==> src/rtl/traffic_pkg.sv <==
// Shared encodings for the country-road traffic slice: detector states,
// light codes and controller state codes used by traffic_controller_unit.
package traffic_pkg;

    typedef enum logic [2:0] {
        IDLE    = 3'd0,
        QUALIFY = 3'd1,
        PRESENT = 3'd2,
        HOLD    = 3'd3
    } det_state_t;

    typedef enum logic [1:0] {
        RED    = 2'd0,
        YELLOW = 2'd1,
        GREEN  = 2'd2
    } light_t;

    typedef enum logic [2:0] {
        S0 = 3'd0,
        S1 = 3'd1,
        S2 = 3'd2,
        S3 = 3'd3,
        S4 = 3'd4
    } ctrl_state_t;

    localparam int STUCK_W = 16;

endpackage

==> src/rtl/sync_2ff.sv <==
// Generic 1-bit two-flop synchronizer for asynchronous level inputs,
// cleared synchronously by the block-level clear.
module sync_2ff (
    input  logic clock,
    input  logic clear,
    input  logic i_d,
    output logic o_q
);

    logic r_meta;
    logic r_sync;

    always_ff @(posedge clock) begin
        if (clear) begin
            r_meta <= 1'b0;
            r_sync <= 1'b0;
        end else begin
            r_meta <= i_d;
            r_sync <= r_meta;
        end
    end

    assign o_q = r_sync;

endmodule

==> src/rtl/vehicle_presence_detector.sv <==
// Debounces the country-road loop detector into a clean vehicle level with
// gap bridging, arrival strobe/count and a sticky stuck-sensor flag.
module vehicle_presence_detector
    import traffic_pkg::*;
#(
    parameter int DEBOUNCE_CYCLES = 4,
    parameter int HOLD_CYCLES     = 8,
    parameter int CNT_W           = 8,
    parameter int STUCK_CYCLES    = 1000
) (
    input  logic             clock,
    input  logic             clear,
    input  logic             sensor_raw,
    input  logic             count_clear,
    output logic             vehicle,
    output logic             arrival_pulse,
    output logic [CNT_W-1:0] vehicle_count,
    output logic             stuck_fault
);

    localparam int QW = (DEBOUNCE_CYCLES < 2) ? 1 : $clog2(DEBOUNCE_CYCLES + 1);
    localparam int HW = (HOLD_CYCLES < 1) ? 1 : $clog2(HOLD_CYCLES + 1);
    localparam logic [QW-1:0]      QUAL_LAST   = QW'(DEBOUNCE_CYCLES - 1);
    localparam logic [HW-1:0]      HOLD_LAST   = HW'(HOLD_CYCLES);
    localparam logic [STUCK_W-1:0] STUCK_LIMIT = STUCK_W'(STUCK_CYCLES);
    localparam logic [STUCK_W-1:0] STUCK_MAX   = '1;
    localparam logic [CNT_W-1:0]   COUNT_MAX   = '1;

    det_state_t         r_state;
    det_state_t         w_nextState;
    logic [QW-1:0]      r_qualCnt;
    logic [QW-1:0]      w_qualNext;
    logic [HW-1:0]      r_holdCnt;
    logic [HW-1:0]      w_holdNext;
    logic [STUCK_W-1:0] r_stuckCnt;
    logic [STUCK_W-1:0] w_stuckNext;
    logic               r_vehicle;
    logic               r_arrival;
    logic [CNT_W-1:0]   r_count;
    logic               r_stuckFault;
    logic               w_sensor;
    logic               w_arrival;

    sync_2ff u_sync (
        .clock (clock),
        .clear (clear),
        .i_d   (sensor_raw),
        .o_q   (w_sensor)
    );

    always_comb begin
        w_nextState = r_state;
        w_qualNext  = r_qualCnt;
        w_holdNext  = r_holdCnt;
        case (r_state)
            IDLE: begin
                w_qualNext = '0;
                w_holdNext = '0;
                if (w_sensor) begin
                    if (DEBOUNCE_CYCLES == 1) begin
                        w_nextState = PRESENT;
                    end else begin
                        w_nextState = QUALIFY;
                        w_qualNext  = QW'(1);
                    end
                end
            end
            QUALIFY: begin
                if (!w_sensor) begin
                    w_nextState = IDLE;
                    w_qualNext  = '0;
                end else if (r_qualCnt == QUAL_LAST) begin
                    w_nextState = PRESENT;
                    w_qualNext  = '0;
                end else begin
                    w_qualNext = r_qualCnt + QW'(1);
                end
            end
            PRESENT: begin
                w_holdNext = '0;
                if (!w_sensor) begin
                    if (HOLD_CYCLES == 0) begin
                        w_nextState = IDLE;
                    end else begin
                        w_nextState = HOLD;
                        w_holdNext  = HW'(1);
                    end
                end
            end
            HOLD: begin
                // Sensor returning inside the hold window is the same vehicle.
                if (w_sensor) begin
                    w_nextState = PRESENT;
                    w_holdNext  = '0;
                end else if (r_holdCnt == HOLD_LAST) begin
                    w_nextState = IDLE;
                    w_holdNext  = '0;
                end else begin
                    w_holdNext = r_holdCnt + HW'(1);
                end
            end
            default: begin
                w_nextState = IDLE;
                w_qualNext  = '0;
                w_holdNext  = '0;
            end
        endcase
    end

    assign w_arrival = (w_nextState == PRESENT) &&
                       ((r_state == IDLE) || (r_state == QUALIFY));

    always_comb begin
        w_stuckNext = '0;
        if ((r_state == PRESENT) && (w_nextState == PRESENT)) begin
            w_stuckNext = (r_stuckCnt == STUCK_MAX) ? r_stuckCnt : r_stuckCnt + STUCK_W'(1);
        end
    end

    always_ff @(posedge clock) begin
        if (clear) begin
            r_state      <= IDLE;
            r_qualCnt    <= '0;
            r_holdCnt    <= '0;
            r_stuckCnt   <= '0;
            r_vehicle    <= 1'b0;
            r_arrival    <= 1'b0;
            r_count      <= '0;
            r_stuckFault <= 1'b0;
        end else begin
            r_state    <= w_nextState;
            r_qualCnt  <= w_qualNext;
            r_holdCnt  <= w_holdNext;
            r_stuckCnt <= w_stuckNext;
            r_vehicle  <= (w_nextState == PRESENT) || (w_nextState == HOLD);
            r_arrival  <= w_arrival;
            // A clear coinciding with an arrival still counts that arrival.
            if (count_clear) begin
                r_count <= w_arrival ? CNT_W'(1) : '0;
            end else if (w_arrival && (r_count != COUNT_MAX)) begin
                r_count <= r_count + CNT_W'(1);
            end
            if (w_stuckNext == STUCK_LIMIT) begin
                r_stuckFault <= 1'b1;
            end
        end
    end

    assign vehicle       = r_vehicle;
    assign arrival_pulse = r_arrival;
    assign vehicle_count = r_count;
    assign stuck_fault   = r_stuckFault;

endmodule

==> config.mk <==
export PLATFORM = asap7
export DESIGN_NAME = vehicle_presence_detector
export DESIGN_NICKNAME = d
export VERILOG_FILES = /design/src/rtl/traffic_pkg.sv /design/src/rtl/sync_2ff.sv /design/src/rtl/vehicle_presence_detector.sv
export SDC_FILE = /design/constraint.sdc
export NUM_CORES = 1
export LEC_CHECK = 0
export BUFFER_PORTS_ARGS = -buffer_cell BUFx2_ASAP7_75t_R
export CORE_AREA = 1 1 9.7 7.8
export CORNER = WC
export DETAILED_ROUTE_END_ITERATION = 6
export DIE_AREA = 0 0 10.7 8.8
export PLACE_DENSITY = 0.78
export SETUP_SLACK_MARGIN = 40.0
export SLEW_MARGIN = 10
export SYNTH_ARGS = -nofsm -noshare
export SYNTH_HDL_FRONTEND = slang
export SYNTH_SLANG_ARGS = --single-unit
==> constraint.sdc <==
# times in ps, capacitances in fF
create_clock -name clock -period 480 [get_ports clock]
set_clock_uncertainty 15 [all_clocks]
set_input_delay 24 -clock clock [delete_from_list [all_inputs] [get_ports clock]]
set_output_delay 24 -clock clock [all_outputs]
set_load 5 [all_outputs]
==> impl_metrics.json, run 1 <==
{
  "outcome": "completed",
  "synth_fp_nets": 212,
  "place_ws_ps": 16.7,
  "layout_worst_path_cycle_share": 0.938,
  "cts_inserted_buffers": 5,
  "cts.root.buffer_cell": "BUFx2_ASAP7_75t_R",
  "firstDrtPassIters": 2,
  "synthesis.instances": 208,
  "post_layout_nonfiller_instances": 305,
  "worst_ep_required_time_ps": 522,
  "timing_worst_slew_pin_value_ps": 102,
  "fp.dieArea_um2": 94.2,
  "hold_viol_final": 0,
  "grt_max_degree": 12,
  "finalSetupViolations": 0,
  "synth.lib_cells_used.distinct": 31,
  "synth-seq-cells": 37,
  "antennaDiodeCount": 0,
  "fin_tns_setup_ps": 0,
  "drt_first_iter_violations": 35,
  "syn_area_um2": 27.3,
  "layout.filler_cells": 284,
  "power.total_mw": 0.111,
  "startpoint_type": "flip-flop",
  "yosysMostFrequentCell": "DFFHQNx1_ASAP7_75t_R",
  "cts.path.max_buffers": 2,
  "area.growth.synth_to_final_pct": 18.1,
  "grtUsageTotal": 0.0631,
  "async_set_reset_flop_share_out_of_synthesis": 0,
  "synth_largest_type_area_fraction": 0.395,
  "globalplace.congestion": 0.524,
  "htreeDepth": 2,
  "crit_path_end_kind": "flip-flop",
  "vias": 1938,
  "worstHoldPathType": "primary input to flip-flop",
  "power-per-cell-area_mw_per_mm2": 3450,
  "die_x_um": 10.7,
  "multi_input_combinational_cell_area_um2": 14.4,
  "synth.yosys.warnings": 1,
  "drc_markers": 0,
  "grt.overflow.total": 0,
  "first_global_vias": 1785,
  "placedCellCount": 274,
  "postRouteWirelength_um": 466,
  "worst_r2r_startpoint": "r_stuckCnt[2]",
  "ys_top_cells_by_count": "DFFHQNx1_ASAP7_75t_R (37), INVx1_ASAP7_75t_R (28), OR3x1_ASAP7_75t_R (20), OA21x2_ASAP7_75t_R (17), NOR2x1_ASAP7_75t_R (14)",
  "crit_chain": "OR4x2 > OR5x1 > XNOR2x2 > AND2x2 > AND4x1 > OA21x2",
  "max_slew_margin": 0.680,
  "final_area_um2": 32.3,
  "clkSlewWorstSetupHoldPaths_ps": 51,
  "worstSkewPairLatency_ps": 78,
  "grt_setup_unrepaired": "true",
  "die_h_um": 8.80,
  "syn_avg_cell_area_um2": 0.131,
  "antenna_left": 0,
  "critPathKind": "flip-flop to flip-flop",
  "worstPathMaxFanout": 4,
  "timing.final.max_slew_violations": 0,
  "synth_top_area_cell": "DFFHQNx1_ASAP7_75t_R",
  "fp.coreArea_um2": 56.0,
  "final_layout_size_suffix_gt1_frac": 0.451,
  "timing.critical_path.slowest_cell_delay_ps": 100,
  "seq_area_um2": 10.8,
  "wirelength_per_cell_um": 1.53,
  "initial_utilization": 0.488,
  "post_drt_via_cell_ratio": 6.35,
  "startpoint": "r_stuckCnt[2]",
  "num_clock_sinks": 37,
  "grt_pass1_wl_um": 770,
  "final.min_clock_period_ps": 450,
  "port_buffers": 14,
  "max-cap-violations": 0,
  "final_net_count": 261,
  "ys_seq_area_frac": 0.395,
  "vdd_drop_max_mv": 0.820,
  "synthTopCellsByArea": "DFFHQNx1_ASAP7_75t_R (40%), OR3x1_ASAP7_75t_R (6.4%), OA21x2_ASAP7_75t_R (6.4%)",
  "dominant_synthesized_flop_cell": "DFFHQNx1_ASAP7_75t_R",
  "fp-row-count": 24,
  "hold_start": "count_clear",
  "max_freq_ghz": 2.22,
  "power.static_leakage_nw": 431,
  "dp_hpwl_um": 333,
  "timing.final.ws_setup_ps": 29.8,
  "critPathSlowestCell": "DFFHQNx1_ASAP7_75t_R",
  "postPlaceCellArea_um2": 29.8,
  "final_util": 0.576,
  "worst_hold_slack_ps": 9.53,
  "floorplan.io_pins": 15,
  "critPathArrivalTime_ps": 492,
  "tritoncts": "built"
}
[path summary, 6_finish.rpt]
| check | slack (ps) | endpoint | cells after the start |
|---|---|---|---|
| max | 30 | stuck_fault | 6 |
| min | 10 | vehicle_count[4] | 4 |
| min reg2reg | 57 | u_sync.o_q | 1 |
| max reg2reg | 30 | stuck_fault | 6 |
[registers in the layout, indices dropped and copies added, names as in the netlist]
signal         cells
r_stuckCnt        16
vehicle_count      8
r_holdCnt          4
r_qualCnt          3
arrival_pulse      1
r_state            1
stuck_fault        1
u_sync.o_q         1
u_sync.r_meta      1
vehicle            1
[area by class of cell]
cell class | instances | share of cell area
sequential | 37 | 0.335
clock buffer | 7 | 0.0172
inverter | 28 | 0.0380
tap | 48 | 0.0434
timing repair buffer | 52 | 0.119
multi-input combinational | 133 | 0.448
[kinds of logic (layout without fill, tap and decap cells)]
logic type / count (synthesis) / after routing / share of synthesized area
AO/OA/AOI/OAI: 46 / 46 / 0.196
XOR/XNOR: 12 / 12 / 0.0705
buffers and inverters: 38 / 87 / 0.0779
flip-flops: 37 / 37 / 0.395
AND/OR/NAND/NOR: 75 / 75 / 0.260
[power breakdown]
group / total, mW / internal (mW) / switching [mW] / leakage [nW]
Sequential: 0.0719 / 0.0716 / 0.000235 / 93.5
Combinational: 0.00446 / 0.00193 / 0.00221 / 330
Clock: 0.0349 / 0.0129 / 0.0221 / 7.54
Total: 0.111 / 0.0864 / 0.0245 / 431
[critical path, delay by kind of cell (launching register included)]
| family | cells | cell delay [ps] |
|---|---|---|
| AO/OA/AOI/OAI | 1 | 32 |
| XOR/XNOR | 1 | 50 |
| flip-flops | 1 | 100 |
| AND/OR/NAND/NOR | 4 | 232 |
[layer usage]
layer | wire (µm) | up-vias | GRT usage
M1 | - | 806 | -
M2 | 195 | 1012 | 0.154
M3 | 209 | 108 | 0.111
M4 | 49 | 12 | 0.0211
M5 | 11 | 0 | 0.0227
M6 | 0 | 0 | 0
M7 | 0 | - | 0
[cells in the final DEF (no fill, tap or decap), drive strengths merged]
| cell type | netlist | layout |
|---|---|---|
| OR5 | 3 | 3 |
| DFFHQN | 37 | 37 |
| AO21 | 6 | 6 |
| XOR2 | 4 | 4 |
| AND5 | 2 | 2 |
| OA22 | 1 | 1 |
| INV | 28 | 28 |
| OA31 | 1 | 1 |
| AOI211 | 3 | 3 |
| NOR2 | 15 | 15 |
| NAND2 | 3 | 3 |
| AND3 | 6 | 6 |
| OA21 | 17 | 17 |
| AND4 | 3 | 3 |
| AO31 | 1 | 1 |
| NOR3 | 1 | 1 |
| AOI21 | 4 | 4 |
| OR2 | 5 | 5 |
| XNOR2 | 8 | 8 |
| BUF | 10 | 59 |
| OR4 | 9 | 9 |
| OR3 | 20 | 20 |
| OA211 | 6 | 6 |
| AND2 | 8 | 8 |
| OAI21 | 7 | 7 |
[repair_timing]
item,in CTS,in global routing
hold endpoints to repair,11,1
pin swaps,7,1
setup endpoints to repair,2,8
hold buffers,8,1
resized for setup,0,2
setup buffers,9,6
No activity file was read; power rests on OpenSTA's default activity.
==> inputs of run 2 (changes only) <==
Settings changed: CORE_AREA 1 1 9.7 7.8 to 1 1 9.4 7.5, DIE_AREA 0 0 10.7 8.8 to 0 0 10.4 8.5, PLACE_DENSITY 0.78 to 0.82, SLEW_MARGIN 10 to 0.
==> run 2 against run 1 <==
  * Count of clock-buffer cells in the layout grew 1
  * Clock power grew 77%
  * Core utilization increased by 5.9 points
  * Sequential power about the same
  * Sequential cell count unchanged
  * Combinational power rose by 2%
  * Setup slack lost 9.1 ps
  * First-iteration DRC count decreased by 31%
  * Sequential share of layout area is 0.77 points lower
  * Critical endpoint unchanged
  * Largest cell class unchanged
  * Largest power group unchanged
==> impl_metrics.json, run 2 (synthesis results as in run 1) <==
{
  "power-per-cell-area_mw_per_mm2": 4190,
  "postPlaceCellArea_um2": 29.8,
  "postRouteWirelength_um": 474,
  "initial_utilization": 0.525,
  "m4RoutedLength_um": 42,
  "dp_hpwl_um": 331,
  "placedCellCount": 272,
  "largest_reg_flops": 16,
  "antenna_left": 0,
  "multi_input_combinational_cell_area_um2": 14.4,
  "globalplace.congestion": 0.475,
  "final_layout_size_suffix_gt1_frac": 0.458,
  "hold_viol_final": 0,
  "layout.filler_cells": 242,
  "antennaDiodeCount": 0,
  "startpoint_type": "flip-flop",
  "seq_area_um2": 10.8,
  "timing.final.ws_setup_ps": 20.6,
  "worstSkewPairLatency_ps": 80,
  "final_util": 0.635,
  "die_h_um": 8.50,
  "rr_worst_depth": 6,
  "grtUsageTotal": 0.0682,
  "crit_path_end_kind": "flip-flop",
  "post_layout_nonfiller_instances": 306,
  "grt_max_degree": 13,
  "cts.root.buffer_cell": "BUFx2_ASAP7_75t_R",
  "floorplan.io_pins": 15,
  "critPathKind": "flip-flop to flip-flop",
  "finalSetupViolations": 0,
  "post_drt_via_cell_ratio": 6.38,
  "layout.cells.most_common_list": "BUFx2_ASAP7_75t_R (55), DFFHQNx1_ASAP7_75t_R (37), INVx1_ASAP7_75t_R (28)",
  "layout.cells.most_common": "BUFx2_ASAP7_75t_R",
  "fp.dieArea_um2": 88.4,
  "worstHoldPathType": "primary input to flip-flop",
  "first_global_vias": 1793,
  "vias": 1951,
  "timing.critical_path.slowest_cell_delay_ps": 103,
  "worstPathMaxFanout": 5,
  "place_ws_ps": 17.6,
  "grt_setup_unrepaired": "true",
  "m2_wire_length_um": 196,
  "critPathArrivalTime_ps": 502,
  "die_x_um": 10.4,
  "port_buffers": 14,
  "max-cap-violations": 0,
  "max_flop_register": "r_stuckCnt",
  "fin_tns_setup_ps": 0,
  "vdd_drop_max_mv": 2.34,
  "num_clock_sinks": 37,
  "timing.final.max_slew_violations": 0,
  "m3_wirelength_um": 221,
  "final_net_count": 263,
  "timing_worst_slew_pin_value_ps": 109,
  "grt.overflow.total": 0,
  "htreeDepth": 2,
  "cts.path.max_buffers": 2,
  "crit_chain": "OR4x2 > OR5x1 > XNOR2x2 > AND2x2 > AND4x1 > OA21x2",
  "cts_inserted_buffers": 5,
  "firstDrtPassIters": 2,
  "area.growth.synth_to_final_pct": 20.9,
  "drt_first_iter_violations": 24,
  "worst_hold_slack_ps": 14.9,
  "hold-path-cell-count": 4,
  "max_slew_margin": 0.660,
  "tritoncts": "built",
  "grt_pass1_wl_um": 766,
  "power.static_leakage_nw": 449,
  "critPathSlowestCell": "DFFHQNx1_ASAP7_75t_R",
  "layout_worst_path_cycle_share": 0.957,
  "fp-row-count": 23,
  "clkSlewWorstSetupHoldPaths_ps": 51,
  "max_freq_ghz": 2.18,
  "fp.coreArea_um2": 52.0,
  "worst_ep_required_time_ps": 522,
  "final_area_um2": 33.0,
  "power.total_mw": 0.138,
  "drc_markers": 0,
  "wirelength_per_cell_um": 1.55,
  "final.min_clock_period_ps": 459,
  "outcome": "completed"
}
## run 2: area by class of cell
cell class | instances | area share
Tap cell | 46 | 0.0406
Multi-Input combinational cell | 133 | 0.438
Inverter | 28 | 0.0371
Sequential cell | 37 | 0.327
Clock buffer | 8 | 0.0367
Timing Repair Buffer | 54 | 0.121
## run 2: what timing repair did
item,4_1_cts,5_1_grt
setup buffers,8,8
gates resized for setup,0,3
pin swaps,5,10
endpoints found under the setup margin,2,9
endpoints found under the hold margin,12,2
hold buffers,8,2
## run 2: critical path, delay by kind of cell (launching register included)
family	cells	cell delay (ps)
and+or+nand+nor	4	239
xor gates and xnor gates	1	50
DFF	1	103
AOI/OAI and AO/OA	1	32
## run 2: worst paths after layout
path | startpoint | to | slack, ps
min | clear | r_holdCnt[1] | 15
max | r_stuckCnt[3] | stuck_fault | 21
max reg2reg | r_stuckCnt[3] | stuck_fault | 21
min reg2reg | u_sync.r_meta | u_sync.o_q | 56
## run 2: where the power goes
group / switching, mW / internal (mW)
sequential: 0.000233 / 0.0716
clock: 0.0234 / 0.0383
combinational: 0.00222 / 0.00201
## run 2: routing by layer
layer,vias to the layer above,part of all wire,global-route usage
M1,811,-,-
M7,-,0,0
M6,0,0,0
M5,0,0.027,0.0266
M3,109,0.47,0.129
M4,11,0.089,0.0168
M2,1020,0.41,0.160
==> inputs of run 3 (changes only) <==
Settings changed: BUFFER_PORTS_ARGS -buffer_cell BUFx2_ASAP7_75t_R to -buffer_cell BUFx4_ASAP7_75t_R.
==> run 3 against run 2 <==
  * Sequential cell count is the same
  * Final cell count shrank 0.98%
  * Critical path type unchanged
  * Hold slack lost 5.4 ps
  * Critical endpoint unchanged
  * Fmax grew 0.30%
  * Count of clock-buffer cells in the layout shrank 2
  * Via count grew 1.9%
  * Critical path depth is the same
==> impl_metrics.json, run 3 (synthesis results as in run 1) <==
{
  "m4RoutedLength_um": 42,
  "largest_reg_flops": 16,
  "hold_start": "count_clear",
  "worstHoldPathType": "primary input to flip-flop",
  "wirelength_per_cell_um": 1.57,
  "grt_max_degree": 13,
  "postRouteWirelength_um": 477,
  "cts.path.max_buffers": 2,
  "final_util": 0.629,
  "globalplace.congestion": 0.482,
  "hold-path-cell-count": 4,
  "max-cap-violations": 0,
  "hold_viol_final": 0,
  "vias": 1989,
  "rr_worst_depth": 6,
  "tritoncts": "built",
  "reg2reg_setup_slack_ps": 22,
  "critPathArrivalTime_ps": 502,
  "die_x_um": 10.4,
  "num_clock_sinks": 37,
  "power.static_leakage_nw": 459,
  "timing_worst_slew_pin_value_ps": 109,
  "crit_path_end_kind": "flip-flop",
  "dp_hpwl_um": 332,
  "post_layout_nonfiller_instances": 303,
  "outcome": "completed",
  "power-per-cell-area_mw_per_mm2": 3580,
  "htreeDepth": 2,
  "first_global_vias": 1796,
  "worstPathMaxFanout": 4,
  "grt_setup_unrepaired": "true",
  "max_freq_ghz": 2.18,
  "max_flop_register": "r_stuckCnt",
  "finalSetupViolations": 0,
  "final.min_clock_period_ps": 458,
  "initial_utilization": 0.525,
  "worst_ep_required_time_ps": 524,
  "fp.dieArea_um2": 88.4,
  "area.growth.synth_to_final_pct": 19.7,
  "startpoint_type": "flip-flop",
  "placedCellCount": 271,
  "die_h_um": 8.50,
  "grt_pass1_wl_um": 779,
  "port_buffers": 14,
  "worstSkewPairLatency_ps": 81,
  "cts_inserted_buffers": 5,
  "fp.coreArea_um2": 52.0,
  "vdd_drop_max_mv": 1.85,
  "antennaDiodeCount": 0,
  "antenna_left": 0,
  "floorplan.io_pins": 15,
  "m2_wire_length_um": 188,
  "critPathKind": "flip-flop to flip-flop",
  "layout_worst_path_cycle_share": 0.954,
  "max_slew_margin": 0.660,
  "timing.final.max_slew_violations": 0,
  "final_layout_size_suffix_gt1_frac": 0.447,
  "grt.overflow.total": 0,
  "fp-row-count": 23,
  "cts.root.buffer_cell": "BUFx2_ASAP7_75t_R",
  "drc_markers": 0,
  "m3_wirelength_um": 231,
  "clkSlewWorstSetupHoldPaths_ps": 58,
  "layout.cells.most_common": "BUFx2_ASAP7_75t_R",
  "r2r_end": "stuck_fault",
  "post_drt_via_cell_ratio": 6.56,
  "worst_r2r_startpoint": "r_stuckCnt[1]",
  "drt_first_iter_violations": 44,
  "grtUsageTotal": 0.0699,
  "hold_path_end": "vehicle_count[4]",
  "firstDrtPassIters": 2,
  "fin_tns_setup_ps": 0,
  "layout.cells.most_common_list": "BUFx2_ASAP7_75t_R (39), DFFHQNx1_ASAP7_75t_R (37), INVx1_ASAP7_75t_R (28)",
  "final_net_count": 260
}
-- run 3: worst max-delay path: stages, from the launching register on --
cell and delay [ps]:
DFFHQNx1_ASAP7_75t_R 102, OR4x2_ASAP7_75t_R 78, OR3x1_ASAP7_75t_R 51, XOR2x2_ASAP7_75t_R 55, AND5x1_ASAP7_75t_R 59, AND4x1_ASAP7_75t_R 47, OA21x2_ASAP7_75t_R 32
-- run 3: area by class of cell --
cell class	count	area, µm²
Inverter	28	1.22
Clock inverter	2	0.146
Multi-Input combinational cell	133	14.4
Fill cell	247	19.3
Timing Repair Buffer	51	4.23
Tap cell	46	1.34
Clock buffer	6	0.569
Sequential cell	37	10.8
-- run 3: power by group --
group / internal (mW) / switching, mW
sequential: 0.0716 / 0.000237
combinational: 0.00210 / 0.00221
clock: 0.0166 / 0.0238
-- run 3: how the worst max path moves through the flow --
| stage | from | slack, ps | cells after the start | end |
|---|---|---|---|---|
| after floorplan | r_stuckCnt[4] | 11 | 7 | stuck_fault |
| after global placement | r_stuckCnt[2] | 23 | 6 | stuck_fault |
| after detailed placement | r_stuckCnt[2] | 18 | 6 | stuck_fault |
| after CTS | r_stuckCnt[1] | 27 | 6 | stuck_fault |
| after global routing | r_stuckCnt[3] | 17 | 6 | stuck_fault |
| final | r_stuckCnt[1] | 22 | 6 | stuck_fault |
-- run 3: per-stage QoR --
step	area [µm²]	power (mW)	setup WS, ps	hold WS, ps
after floorplan	27.3	0.0777	10.8	2.00
final	32.7	0.117	22.0	9.49
after global placement	30.1	0.0788	22.9	41.2
after global routing	32.7	0.120	16.7	5.31
after CTS	32.5	0.118	27.4	5.93
after detailed placement	30.1	0.0788	17.7	40.4
-- run 3: timing repair --
| action | 4_1_cts | 5_1_grt |
|---|---|---|
| gates resized for setup | 0 | 2 |
| setup buffers | 14 | 2 |
| pin swaps | 7 | 5 |
| endpoints found under the setup margin | 2 | 5 |
| hold endpoints to repair | 14 | 0 |
| hold buffers | 8 | 0 |
-- run 3: metal layers --
layer	global-route usage	part of all wire	up-vias
M1	-	-	805
M2	0.154	0.39	1070
M3	0.139	0.48	105
M4	0.0181	0.088	9
M5	0.0296	0.027	0
M6	0	0	0
M7	0	0	-
